==> config.mk <==
export PLATFORM = asap7
export DESIGN_NAME = pc_flow_ctrl
export DESIGN_NICKNAME = d
export VERILOG_FILES = /design/src/rtl/pc_flow_ctrl.sv
export SDC_FILE = /design/constraint.sdc
export NUM_CORES = 1
export LEC_CHECK = 0
export CAP_MARGIN = 20
export CELL_PAD_IN_SITES_DETAIL_PLACEMENT = 0
export CELL_PAD_IN_SITES_GLOBAL_PLACEMENT = 2
export CORE_MARGIN = 1
export CORE_UTILIZATION = 43
export CORNER = TC
export CTS_CLUSTER_DIAMETER = 15
export DETAILED_ROUTE_END_ITERATION = 10
export DONT_BUFFER_PORTS = 1
export HOLD_SLACK_MARGIN = 6.0
export PLACE_DENSITY_LB_ADDON = 0.1
export SLEW_MARGIN = 20
export SYNTH_ARGS = -nofsm -noshare
export SYNTH_HDL_FRONTEND = slang
export SYNTH_SLANG_ARGS = --single-unit
==> constraint.sdc <==
# times in ps, capacitances in fF
create_clock -name clk -period 365 [get_ports clk]
set_input_delay 91.25 -clock clk [delete_from_list [all_inputs] [get_ports clk]]
set_output_delay 91.25 -clock clk [all_outputs]
set_load 0.5 [all_outputs]
==> src/rtl/pc_flow_ctrl.sv <==
// pc_flow_ctrl: PC-select strobes, return-address stack and HOLD/RUN/STALL/HALT sequencing.
// Optional macro PC_FLOW_PERF_EN adds the saturating perf_taken counter.
`timescale 1ns/1ps
module pc_flow_ctrl #(
  parameter int PC_W      = 16,
  parameter int RAS_DEPTH = 4,
  parameter int HOLD_CYC  = 2
) (
  input  logic            clk,
  input  logic            clr,
  input  logic            op_valid,
  input  logic [2:0]      op_type,
  input  logic [3:0]      cond,
  input  logic [3:0]      nzcv,
  input  logic [PC_W-1:0] pc,
  input  logic            stall,
  input  logic            resume,
  output logic            pc_en,
  output logic            BRANCH,
  output logic            JMP,
  output logic            flag_Rd_PC,
  output logic            flag_label_PC,
  output logic            flag_Rm_PC,
  output logic            ras_sel,
  output logic [PC_W-1:0] ras_top,
  output logic            ras_err,
  output logic [1:0]      state
`ifdef PC_FLOW_PERF_EN
  ,
  output logic [15:0]     perf_taken
`endif
);

  localparam int IDX_W  = (RAS_DEPTH > 1) ? $clog2(RAS_DEPTH) : 1;
  localparam int PTR_W  = IDX_W + 1;
  localparam int HCNT_W = (HOLD_CYC > 1) ? $clog2(HOLD_CYC) : 1;
  localparam logic [HCNT_W-1:0] HOLD_LAST = HCNT_W'(HOLD_CYC - 1);
  localparam logic [PTR_W-1:0]  PTR_FULL  = PTR_W'(RAS_DEPTH);

  localparam logic [2:0] OP_SEQ    = 3'd0;
  localparam logic [2:0] OP_BCOND  = 3'd1;
  localparam logic [2:0] OP_JRD    = 3'd2;
  localparam logic [2:0] OP_JLABEL = 3'd3;
  localparam logic [2:0] OP_JRM    = 3'd4;
  localparam logic [2:0] OP_CALL   = 3'd5;
  localparam logic [2:0] OP_RET    = 3'd6;
  localparam logic [2:0] OP_HALT   = 3'd7;

  typedef enum logic [1:0] {
    ST_HOLD  = 2'd0,
    ST_RUN   = 2'd1,
    ST_STALL = 2'd2,
    ST_HALT  = 2'd3
  } state_t;

  state_t              r_state;
  logic [HCNT_W-1:0]   r_hold_cnt;
  logic [PC_W-1:0]     r_ras [RAS_DEPTH];
  logic [PTR_W-1:0]    r_ptr;
  logic                r_err;

  logic                w_n, w_z, w_c, w_v;
  logic                w_cond_pass;
  logic                w_active;
  logic                w_empty;
  logic                w_full;
  logic                w_push;
  logic                w_pop;
  logic                w_fault;
  logic                w_halt_op;
  logic [IDX_W-1:0]    w_wr_idx;
  logic [IDX_W-1:0]    w_top_idx;
  logic [PC_W-1:0]     w_ret_addr;

  assign {w_n, w_z, w_c, w_v} = nzcv;

  always_comb begin
    w_cond_pass = 1'b0;
    case (cond)
      4'd0:    w_cond_pass = w_z;
      4'd1:    w_cond_pass = !w_z;
      4'd2:    w_cond_pass = w_c;
      4'd3:    w_cond_pass = !w_c;
      4'd4:    w_cond_pass = w_n;
      4'd5:    w_cond_pass = !w_n;
      4'd6:    w_cond_pass = w_v;
      4'd7:    w_cond_pass = !w_v;
      4'd8:    w_cond_pass = w_c && !w_z;
      4'd9:    w_cond_pass = !w_c || w_z;
      4'd10:   w_cond_pass = (w_n == w_v);
      4'd11:   w_cond_pass = (w_n != w_v);
      4'd12:   w_cond_pass = !w_z && (w_n == w_v);
      4'd13:   w_cond_pass = w_z || (w_n != w_v);
      4'd14:   w_cond_pass = 1'b1;
      default: w_cond_pass = 1'b0;
    endcase
  end

  // stall overrides everything combinationally while in RUN
  assign w_active   = (r_state == ST_RUN) && !stall;
  assign w_empty    = (r_ptr == '0);
  assign w_full     = (r_ptr == PTR_FULL);
  assign w_wr_idx   = r_ptr[IDX_W-1:0];
  assign w_top_idx  = r_ptr[IDX_W-1:0] - IDX_W'(1);
  assign w_ret_addr = pc + PC_W'(1);

  always_comb begin
    pc_en         = w_active;
    BRANCH        = 1'b0;
    JMP           = 1'b0;
    flag_Rd_PC    = 1'b0;
    flag_label_PC = 1'b0;
    flag_Rm_PC    = 1'b0;
    ras_sel       = 1'b0;
    w_push        = 1'b0;
    w_pop         = 1'b0;
    w_fault       = 1'b0;
    w_halt_op     = 1'b0;
    if (w_active && op_valid) begin
      case (op_type)
        OP_SEQ: ;
        OP_BCOND:  BRANCH = w_cond_pass;
        OP_JRD: begin
          JMP        = 1'b1;
          flag_Rd_PC = 1'b1;
        end
        OP_JLABEL: begin
          JMP           = 1'b1;
          flag_label_PC = 1'b1;
        end
        OP_JRM: begin
          JMP        = 1'b1;
          flag_Rm_PC = 1'b1;
        end
        OP_CALL: begin
          // jump is taken even when the return address cannot be saved
          JMP           = 1'b1;
          flag_label_PC = 1'b1;
          w_push        = !w_full;
          w_fault       = w_full;
        end
        OP_RET: begin
          if (w_empty) begin
            w_fault = 1'b1;
          end else begin
            JMP        = 1'b1;
            flag_Rm_PC = 1'b1;
            ras_sel    = 1'b1;
            w_pop      = 1'b1;
          end
        end
        OP_HALT: begin
          pc_en     = 1'b0;
          w_halt_op = 1'b1;
        end
        default: ;
      endcase
    end
  end

  always_ff @(posedge clk or posedge clr) begin
    if (clr) begin
      r_state    <= ST_HOLD;
      r_hold_cnt <= '0;
    end else begin
      case (r_state)
        ST_HOLD: begin
          if (r_hold_cnt == HOLD_LAST) begin
            r_state    <= ST_RUN;
            r_hold_cnt <= '0;
          end else begin
            r_hold_cnt <= r_hold_cnt + HCNT_W'(1);
          end
        end
        ST_RUN: begin
          if (stall)          r_state <= ST_STALL;
          else if (w_halt_op) r_state <= ST_HALT;
        end
        ST_STALL: if (!stall) r_state <= ST_RUN;
        ST_HALT:  if (resume) r_state <= ST_RUN;
        default:  r_state <= ST_HOLD;
      endcase
    end
  end

  always_ff @(posedge clk or posedge clr) begin
    if (clr) begin
      r_ptr <= '0;
      r_err <= 1'b0;
      for (int i = 0; i < RAS_DEPTH; i++) r_ras[i] <= '0;
    end else begin
      if (w_push) begin
        r_ras[w_wr_idx] <= w_ret_addr;
        r_ptr           <= r_ptr + PTR_W'(1);
      end else if (w_pop) begin
        r_ptr <= r_ptr - PTR_W'(1);
      end
      if (w_fault) r_err <= 1'b1;
    end
  end

  assign ras_top = w_empty ? '0 : r_ras[w_top_idx];
  assign ras_err = r_err;
  assign state   = r_state;

`ifdef PC_FLOW_PERF_EN
  logic [15:0] r_perf;

  always_ff @(posedge clk or posedge clr) begin
    if (clr) begin
      r_perf <= '0;
    end else if (pc_en && (BRANCH || JMP) && (r_perf != 16'hFFFF)) begin
      r_perf <= r_perf + 16'd1;
    end
  end

  assign perf_taken = r_perf;
`endif

endmodule
==> results.tsv, run 1 <==
metric	value	unit
worstPathMaxFanout	7	
synth_top_area_share	41.8	%
maxCapViolCount	0	
io_buffers	0	
fin_crit	350	ps
start_util	43.4	%
ys.warnings.count	1	
cts_made_buffers	9	
peakVddDrop	2.37	mV
cp_data_arrival_time	259	ps
routed_wl	1.44	mm
num_rows	45	
drt_first_pass_iters	3	
drtIter0Drc	82	
synth_area_leaders	DFFASRHQNx1 (42%), NAND2x1 (7.3%), OA21x2 (6.2%)	
fin_crit_sh	96.0	%
crit_path_start_kind	flip-flop	
tightest_slew	128	ps
placed_cells	604	
cts-root-buf	BUFx4	
regArea	26.9	um^2
synth.distinct_cells	31	
antenna_cells	0	
leakagePower	55.7	nW
synth_area_leader_cell	DFFASRHQNx1	
vias	4527	
fillCellCount	819	
die_h	14.2	um
grt_overflow	0	
rr_worst_depth	6	
cts_tree	done	
syn_avg_cell_area	0.141	um^2
seq_area_frac_synth	41.8	%
multiInputGateArea	33.0	um^2
end_kind	output pin	
die_area	203	um^2
path_cells	NOR2x1 -> AND3x1 -> AND2x2 -> OA21x2	
fin_area	71.5	um^2
die_x	14.2	um
ant_nets	0	
fin_worst_skew	3.75	ps
hold_viol_final	0	
drc	0	
final_max_slew_viol_count	0	
cts_sinks	71	
clk_latency	63	ps
synthArstFlopShare	100	%
rsz0062_at_grt	no	
viasPerCell	7.24	
path_clk_slew	22	ps
setup_violations	0	
finalWeightedCongestion	0.525	
area.growth.synth_to_final	11.1	%
grt_max_degree	72	
wl_per_cell	2.30	um
grt_pass1_wl	2.19	mm
drive_gt1_share	30.5	%
tns	0	ps
clk_path_buf_depth	2	
synth_most_common_cell	DFFASRHQNx1	
htree_levels	3	
p_per_area	12800	nW/um^2
maxSlewHeadroom	60.0	%
yosys_register_bits	71	
synth.cell_area	64.4	um^2
final_core_util	48.2	%
hold_buffers	0	
synth_cells	456	
hpwl	925	um
finalNonFillerCells	625	
ioPinCount	58	
cp_slowest_cell	DFFASRHQNx1	
hold_path_depth	1	
grt_pass1_vias	4130	
critical_path_required	274	ps
synth_common_cells	DFFASRHQNx1 (71), NAND2x1 (54), OA21x2 (39)	
nets	562	
outcome	finished, final reports clean	
crit_type	reg2out	
hp-class	in2reg	
max_freq	2860	MHz
coreArea	148	um^2
ys.flop_type	DFFASRHQNx1	
place_area	68.7	um^2
worst_path_largest_cell_delay	69	ps
grt_use_total	8.77	%
[cell families after synthesis]
family | Yosys count | synth area share, %
AND/OR/NAND/NOR | 157 | 22.6
AO/OA/AOI/OAI | 144 | 23.9
buffers and inverters | 64 | 6.91
XOR/XNOR | 19 | 4.73
flip-flops | 71 | 41.8
other | 1 | 0.0680
[routing by layer]
| layer | vias to the layer above | routed length (um) | part of all wire [%] | GRT usage, % |
|---|---|---|---|---|
| M1 | 1632 | - | - | - |
| M2 | 2575 | 553 | 38 | 20.1 |
| M3 | 263 | 706 | 49 | 17.5 |
| M4 | 57 | 131 | 9.1 | 3.10 |
| M5 | 0 | 45 | 3.1 | 2.21 |
| M6 | 0 | 0 | 0 | 0 |
| M7 | - | 0 | 0 | 0 |
[flip-flops by register name (all words and copies together), names as in the netlist]
signal and count:
r_ptr 3, state 2, r_hold_cnt 1, ras_err 1, r_ras 64
[metrics by stage]
step / hold WS (ps) / setup WS, ps / power [mW]
floorplan: 56.0 / 37.0 / 0.678
global placement: 57.6 / 31.9 / 0.715
detailed placement: 58.0 / 27.8 / 0.717
CTS: 16.5 / 0.652 / 0.897
global route: 13.2 / 3.73 / 0.950
finish: 19.0 / 14.8 / 0.915
[power by group]
group	internal (mW)	leakage [nW]	total [mW]	switching, mW
Clock	0.0981	2.55	0.181	0.0825
Sequential	0.301	13.9	0.339	0.0378
Combinational	0.198	39.2	0.395	0.197
[path summary, 6_finish.rpt]
path                           start            end  slack [ps]
setup / recovery            state[0]  flag_label_PC          15
hold / removal                 pc[0]       r_ras[0]          19
setup reg to reg            state[0]      r_ras[10]          25
hold reg to reg            r_ras[30]      r_ras[30]          58
max in group asynchronous        clr      r_ras[33]         287
min in group asynchronous        clr      r_ras[41]          38
[area by class of cell]
class	count	share of cell area (%)
Multi-Input combinational cell	320	46.1
Sequential cell	71	37.6
Tie cell	71	4.34
Tap cell	90	3.67
Timing Repair Buffer	21	3.16
Clock buffer	15	2.69
Inverter	36	2.28
Clock inverter	1	0.102
[critical path, delay by kind of cell, from the launching register on]
family             cells  cell delay [ps]
DFF                    1               69
and+or+nand+nor        3              105
AOI/OAI and AO/OA      1               21
[cells in the final DEF (no fill, tap or decap), types with 4 or more instances in the layout]
cell         count
BUFx3           14
AO21x1          33
DFFASRHQNx1     71
AND2x2          37
XOR2x2           6
TIEHIx1         71
BUFx4           10
AND4x1           7
AND3x1          23
OA211x2         21
AOI21x1         29
OA21x2          39
BUFx6f           4
NAND2x1         54
XNOR2x2         13
INVx1           33
OR3x1           21
OAI21x1         20
[what timing repair did]
action | in CTS | in global routing
gates cloned | 0 | 2
setup buffers | 1 | 2
setup endpoints to repair | 17 | 17
gates resized for setup | 2 | 7
(Power assumes the default switching activity.)
==> inputs of run 2 (changes only) <==
- REMOVE_ABC_BUFFERS: unset -> 1
==> results.tsv, run 2 (synthesis results as in run 1) <==
metric	value	unit	change
outcome	finished, final reports clean		unchanged
cts_sinks	71		unchanged
ioPinCount	58		unchanged
rrSetupSlack	55	ps	was 25 ps
grt_pass1_vias	4154		was 4130
io_buffers	0		unchanged
critPathCapture	JMP		was flag_label_PC
cts_tree	done		unchanged
vias	4405		was 4527
maxCapViolCount	0		unchanged
fin_ws	12.5	ps	was 14.8 ps
wl_per_cell	2.24	um	was 2.30 um
drtIter0Drc	86		was 82
grt_overflow	0		unchanged
fin_crit_sh	96.6	%	was 96.0%
cp_data_arrival_time	261	ps	was 259 ps
multiInputGateArea	33.1	um^2	was 33.0 um^2
p_per_area	12300	nW/um^2	was 12800 nW/um^2
largest_reg_flops	64		unchanged
power.total	870	uW	was 915 uW
peakVddDrop	2.50	mV	was 2.37 mV
final_max_slew_viol_count	0		unchanged
start_util	43.4	%	unchanged
antenna_cells	0		unchanged
combPwrFrac	45.0	%	was 43.2%
hp-class	in2reg		unchanged
maxSlewHeadroom	70.6	%	was 60.0%
r2r_start	state[0]		unchanged
finalNonFillerCells	621		was 625
crit_type	reg2out		unchanged
placed_cells	604		unchanged
nets	560		was 562
grt_pass1_wl	2.19	mm	about the same
grt_max_degree	34		was 72
place_area	69.0	um^2	was 68.7 um^2
die_x	14.2	um	unchanged
htree_levels	3		unchanged
worstPathMaxFanout	15		was 7
clk_latency	62	ps	was 63 ps
p_sw	311	uW	was 317 uW
p_sw_share	35.8	%	was 34.7%
cts-root-buf	BUFx4		unchanged
viasPerCell	7.09		was 7.24
final_cell_mix	DFFASRHQNx1 (71), TIEHIx1 (71), NAND2x1 (54)		unchanged
finalWeightedCongestion	0.536		was 0.525
tightest_slew	94.2	ps	was 128 ps
end_kind	output pin		unchanged
area.growth.synth_to_final	10.2	%	was 11.1%
routed_wl	1.39	mm	was 1.44 mm
fin_area	70.9	um^2	was 71.5 um^2
crit_path_start_kind	flip-flop		unchanged
hold_viol_final	0		unchanged
max_freq	2840	MHz	was 2860 MHz
p_int	559	uW	was 597 uW
setup_violations	0		unchanged
hpwl	923	um	was 925 um
leakagePower	55.0	nW	was 55.7 nW
power_frac_seq	38.9	%	was 37.0%
drive_gt1_share	30.9	%	was 30.5%
drc	0		unchanged
regArea	26.9	um^2	unchanged
rr_worst_depth	7		was 6
ant_nets	0		unchanged
critical_path_required	274	ps	about the same
clk_path_buf_depth	2		unchanged
cts_made_buffers	9		unchanged
grt_use_total	8.91	%	was 8.77%
drt_first_pass_iters	3		unchanged
crit_start	r_ptr[1]		was state[0]
coreArea	148	um^2	unchanged
reg2reg_to	r_ras[50]		was r_ras[10]
fillCellCount	797		was 819
num_rows	45		unchanged
die_area	203	um^2	unchanged
path_clk_slew	22	ps	about the same
dpl_worst_slack	29.0	ps	was 27.8 ps
die_h	14.2	um	unchanged
regMostFlops	r_ras		unchanged
fin_crit	352	ps	was 350 ps
fin_worst_skew	3.44	ps	was 3.75 ps
clkPwrFrac	16.1	%	was 19.7%
## run 2: worst max-delay path, cell delays in order (launching register included)
cell	delay (ps)
DFFASRHQNx1	65
BUFx12	35
AND3x2	40
INVx2	14
AO21x1	22
AO21x1	20
## run 2: final cells by class
| type | instances | share of cell area [%] |
|---|---|---|
| Multi-Input combinational cell | 320 | 46.6 |
| Sequential cell | 71 | 37.9 |
| Tie cell | 71 | 4.38 |
| Tap cell | 90 | 3.70 |
| Timing Repair Buffer | 19 | 3.04 |
| Inverter | 36 | 2.38 |
| Clock buffer | 13 | 1.85 |
| Clock inverter | 1 | 0.103 |
## run 2: timing repair
item / in CTS / in global routing
gates cloned: 2 / 0
setup buffers: 2 / 0
endpoints found under the setup margin: 20 / 13
resized for setup: 10 / 6
hold buffers: 0 / 0
## run 2: power by group through the flow
stage | combinational, mW | clock [mW] | sequential [mW]
floorplan | 0.283 | 0 | 0.381
global placement | 0.374 | 0 | 0.345
detailed placement | 0.375 | 0 | 0.346
CTS | 0.398 | 0.142 | 0.339
global route | 0.416 | 0.149 | 0.342
finish | 0.391 | 0.140 | 0.339
## run 2: metal layers
layer  routed length, um  GRT usage, %
M6                     0             0
M2                   528          19.7
M7                     0             0
M3                   694          18.3
M5                    54          2.85
M4                   116          2.70
## run 2: per-stage QoR
step	util, %	setup TNS (ps)	hold WS (ps)
detailed placement	46.5	0	58.9
finish	47.8	0	22.0
CTS	47.8	0	18.7
global placement	46.5	0	58.0
global route	47.8	-0.318	17.0
floorplan	-	-12685	56.0
## run 2: worst min path at each step
stage                      endpoint      start  depth (start not counted)  slack [ps]
after floorplan           r_ras[23]  r_ras[23]                          1          56
after CTS                  r_ras[0]      pc[0]                          1          19
after detailed placement  r_ras[30]  r_ras[30]                          1          59
final                      r_ras[0]      pc[0]                          1          22
after global placement    r_ras[30]  r_ras[30]                          1          58
after global routing       r_ras[0]      pc[0]                          1          17
==> inputs of run 3 (changes only) <==
- ABC_AREA: unset -> 1
- ABC_CLOCK_PERIOD_IN_PS: unset -> 365
==> results.tsv, run 3 <==
metric	value	unit	change
drt_first_pass_iters	3		unchanged
die_h	14.0	um	was 14.2 um
outcome	complete, but fails checks		was finished, final reports clean
finalWeightedCongestion	0.546		was 0.536
antenna_cells	0		unchanged
cp_data_arrival_time	275	ps	was 261 ps
wl_m2	511	um	was 528 um
synth_top_area_share	43.3	%	was 41.8%
num_rows	44		was 45
cts_sinks	71		unchanged
hold_path_depth	1		unchanged
synth_area_leader_cell	DFFASRHQNx1		unchanged
fillCellCount	764		was 797
cts_made_buffers	9		unchanged
setup_violations	1		was 0
synth_most_common_cell	DFFASRHQNx1		unchanged
regArea	26.9	um^2	unchanged
multiInputGateArea	30.8	um^2	was 33.1 um^2
drc	0		unchanged
yosys_register_bits	71		unchanged
path_clk_slew	24	ps	was 22 ps
cts_tree	done		unchanged
synthArstFlopShare	100	%	unchanged
hold_buffers	0		unchanged
ys.flop_type	DFFASRHQNx1		unchanged
drtIter0Drc	62		was 86
fin_worst_skew	4.03	ps	was 3.44 ps
ant_nets	0		unchanged
vias	4203		was 4405
whs_endpoint	r_ras[16]		was r_ras[0]
fin_crit_sh	100	%	was 96.6%
ys.warnings.count	1		unchanged
end_kind	output pin		unchanged
crit_path_start_kind	flip-flop		unchanged
io_buffers	0		unchanged
synth_cells	445		was 456
synth_area_leaders	DFFASRHQNx1 (43%), NOR2x1 (8.2%), AO21x1 (6.6%)		was DFFASRHQNx1 (42%), NAND2x1 (7.3%), OA21x2 (6.2%)
area.growth.synth_to_final	14.6	%	was 10.2%
r2r_start	state[1]		was state[0]
maxCapViolCount	0		unchanged
min-delay-start	pc[0]		unchanged
fin_area	71.2	um^2	was 70.9 um^2
rr_worst_depth	9		was 7
htree_levels	3		unchanged
tightest_slew	141	ps	was 94.2 ps
maxSlewHeadroom	55.9	%	was 70.6%
start_util	43.7	%	was 43.4%
final_cell_mix	DFFASRHQNx1 (71), TIEHIx1 (71), INVx1 (59)		was DFFASRHQNx1 (71), TIEHIx1 (71), NAND2x1 (54)
grt_overflow	0		unchanged
leakagePower	50.8	nW	was 55.0 nW
rrSetupSlack	53	ps	was 55 ps
seq_area_frac_synth	43.3	%	was 41.8%
drive_gt1_share	21.9	%	was 30.9%
place_area	67.3	um^2	was 69.0 um^2
ioPinCount	58		unchanged
grt_pass1_wl	1.97	mm	was 2.19 mm
coreArea	142	um^2	was 148 um^2
die_area	197	um^2	was 203 um^2
hp-class	in2reg		unchanged
grt_use_total	8.09	%	was 8.91%
wl_m3	614	um	was 694 um
worstPathMaxFanout	5		was 15
largest_reg_flops	64		unchanged
syn_avg_cell_area	0.140	um^2	was 0.141 um^2
routed_wl	1.28	mm	was 1.39 mm
max_freq	2730	MHz	was 2840 MHz
crit_type	reg2out		unchanged
regMostFlops	r_ras		unchanged
dpl_worst_slack	28.2	ps	was 29.0 ps
fin_ws	-1.43	ps	was 12.5 ps
viasPerCell	6.71		was 7.09
violations	setup timing		
critical_path_required	274	ps	about the same
synth_common_cells	DFFASRHQNx1 (71), INVx1 (63), NOR2x1 (58)		was DFFASRHQNx1 (71), NAND2x1 (54), OA21x2 (39)
peakVddDrop	3.16	mV	was 2.50 mV
p_per_area	13500	nW/um^2	was 12300 nW/um^2
grt_max_degree	43		was 34
reg2reg_to	r_ras[7]		was r_ras[50]
synth.cell_area	62.2	um^2	was 64.4 um^2
clk_path_buf_depth	2		unchanged
grt_pass1_vias	3896		was 4154
hpwl	876	um	was 923 um
cts-root-buf	BUFx4		unchanged
synth.distinct_cells	35		was 31
die_x	14.0	um	was 14.2 um
wl_per_cell	2.04	um	was 2.24 um
route.m4.wl	97	um	was 116 um
clk_latency	64	ps	was 62 ps
nets	565		was 560
rsz0062_at_grt	yes		
final_max_slew_viol_count	0		unchanged
hold_viol_final	0		unchanged
fin_crit	366	ps	was 352 ps
run 3: changes by cell type after synthesis, moves of 10 or more:
cell / change
INVx1: +28
AO21x1: +14
XNOR2x2: -10
OA21x2: -21
OAI22x1: +17
NOR2x1: +56
BUFx2: -10
AND2x2: -14
NAND2x1: -37
OR3x1: -16
OA211x2: -20
AO22x1: +16
AND3x1: -12
run 3: power breakdown:
group          internal, mW  leakage (nW)  total (mW)  switching [mW]
Sequential            0.303          13.1       0.354          0.0512
Combinational         0.228          35.2       0.436           0.208
Clock                0.0894          2.47       0.175          0.0860
Total                 0.620          50.8       0.965           0.345
run 3: worst max-delay path by stage:
stage	cells past startpoint	to	from	slack, ps
2_1_floorplan	6	r_ptr[2]	r_ptr[0]	-20
3_3_place_gp	5	BRANCH	stall	30
3_5_place_dp	5	BRANCH	stall	28
4_1_cts	6	JMP	state[1]	-8
5_1_grt	6	JMP	state[1]	-14
6_report	6	JMP	state[1]	-1
run 3: layer usage:
layer | part of all wire (%) | global-route usage (%) | vias to the layer above
M5 | 4.5 | 2.95 | 0
M4 | 7.6 | 2.48 | 51
M7 | 0 | 0 | -
M3 | 48 | 16.0 | 212
M6 | 0 | 0 | 0
M2 | 40 | 18.1 | 2377
M1 | - | - | 1563
run 3: area by class of cell:
type	count	share of cell area, %
Clock buffer	13	2.35
Inverter	68	4.42
Timing Repair Buffer	25	3.89
Clock inverter	3	0.368
Sequential cell	71	37.8
Tie cell	71	4.36
Multi-Input combinational cell	287	43.2
Tap cell	88	3.60
run 3: stage by stage:
step	TNS, ps	total power [mW]	hold slack (ps)	cells	util, %
after floorplan	-219	0.682	53.8	496	-
after global placement	0	0.743	56.2	596	47.2
after detailed placement	0	0.747	56.7	596	47.2
after CTS	-11.3	0.938	17.6	618	49.2
after global routing	-35.0	1.00	15.9	626	50.0
final	-1.43	0.965	19.7	626	50.0
run 3: kinds of logic after synthesis:
family | Yosys count | share of synthesized area [%]
AND/OR/NAND/NOR | 130 | 19.9
other | 1 | 0.0704
XOR/XNOR | 15 | 3.89
AO/OA/AOI/OAI | 141 | 25.0
buffers and inverters | 87 | 7.86
flip-flops | 71 | 43.3
run 3: repair_timing:
action                     CTS  global route
pin swaps                    5             6
gates cloned                 0             3
hold endpoints to repair     0             0
gates resized for setup      7            17
setup endpoints to repair   22            18
setup buffers                6             5
run 3: critical path, stage by stage, from the launching register on:
cell	delay, ps
DFFASRHQNx1	75
INVx4	15
NOR2x2	12
AND3x4	30
AND2x4	20
AO32x1	30
OR3x1	28
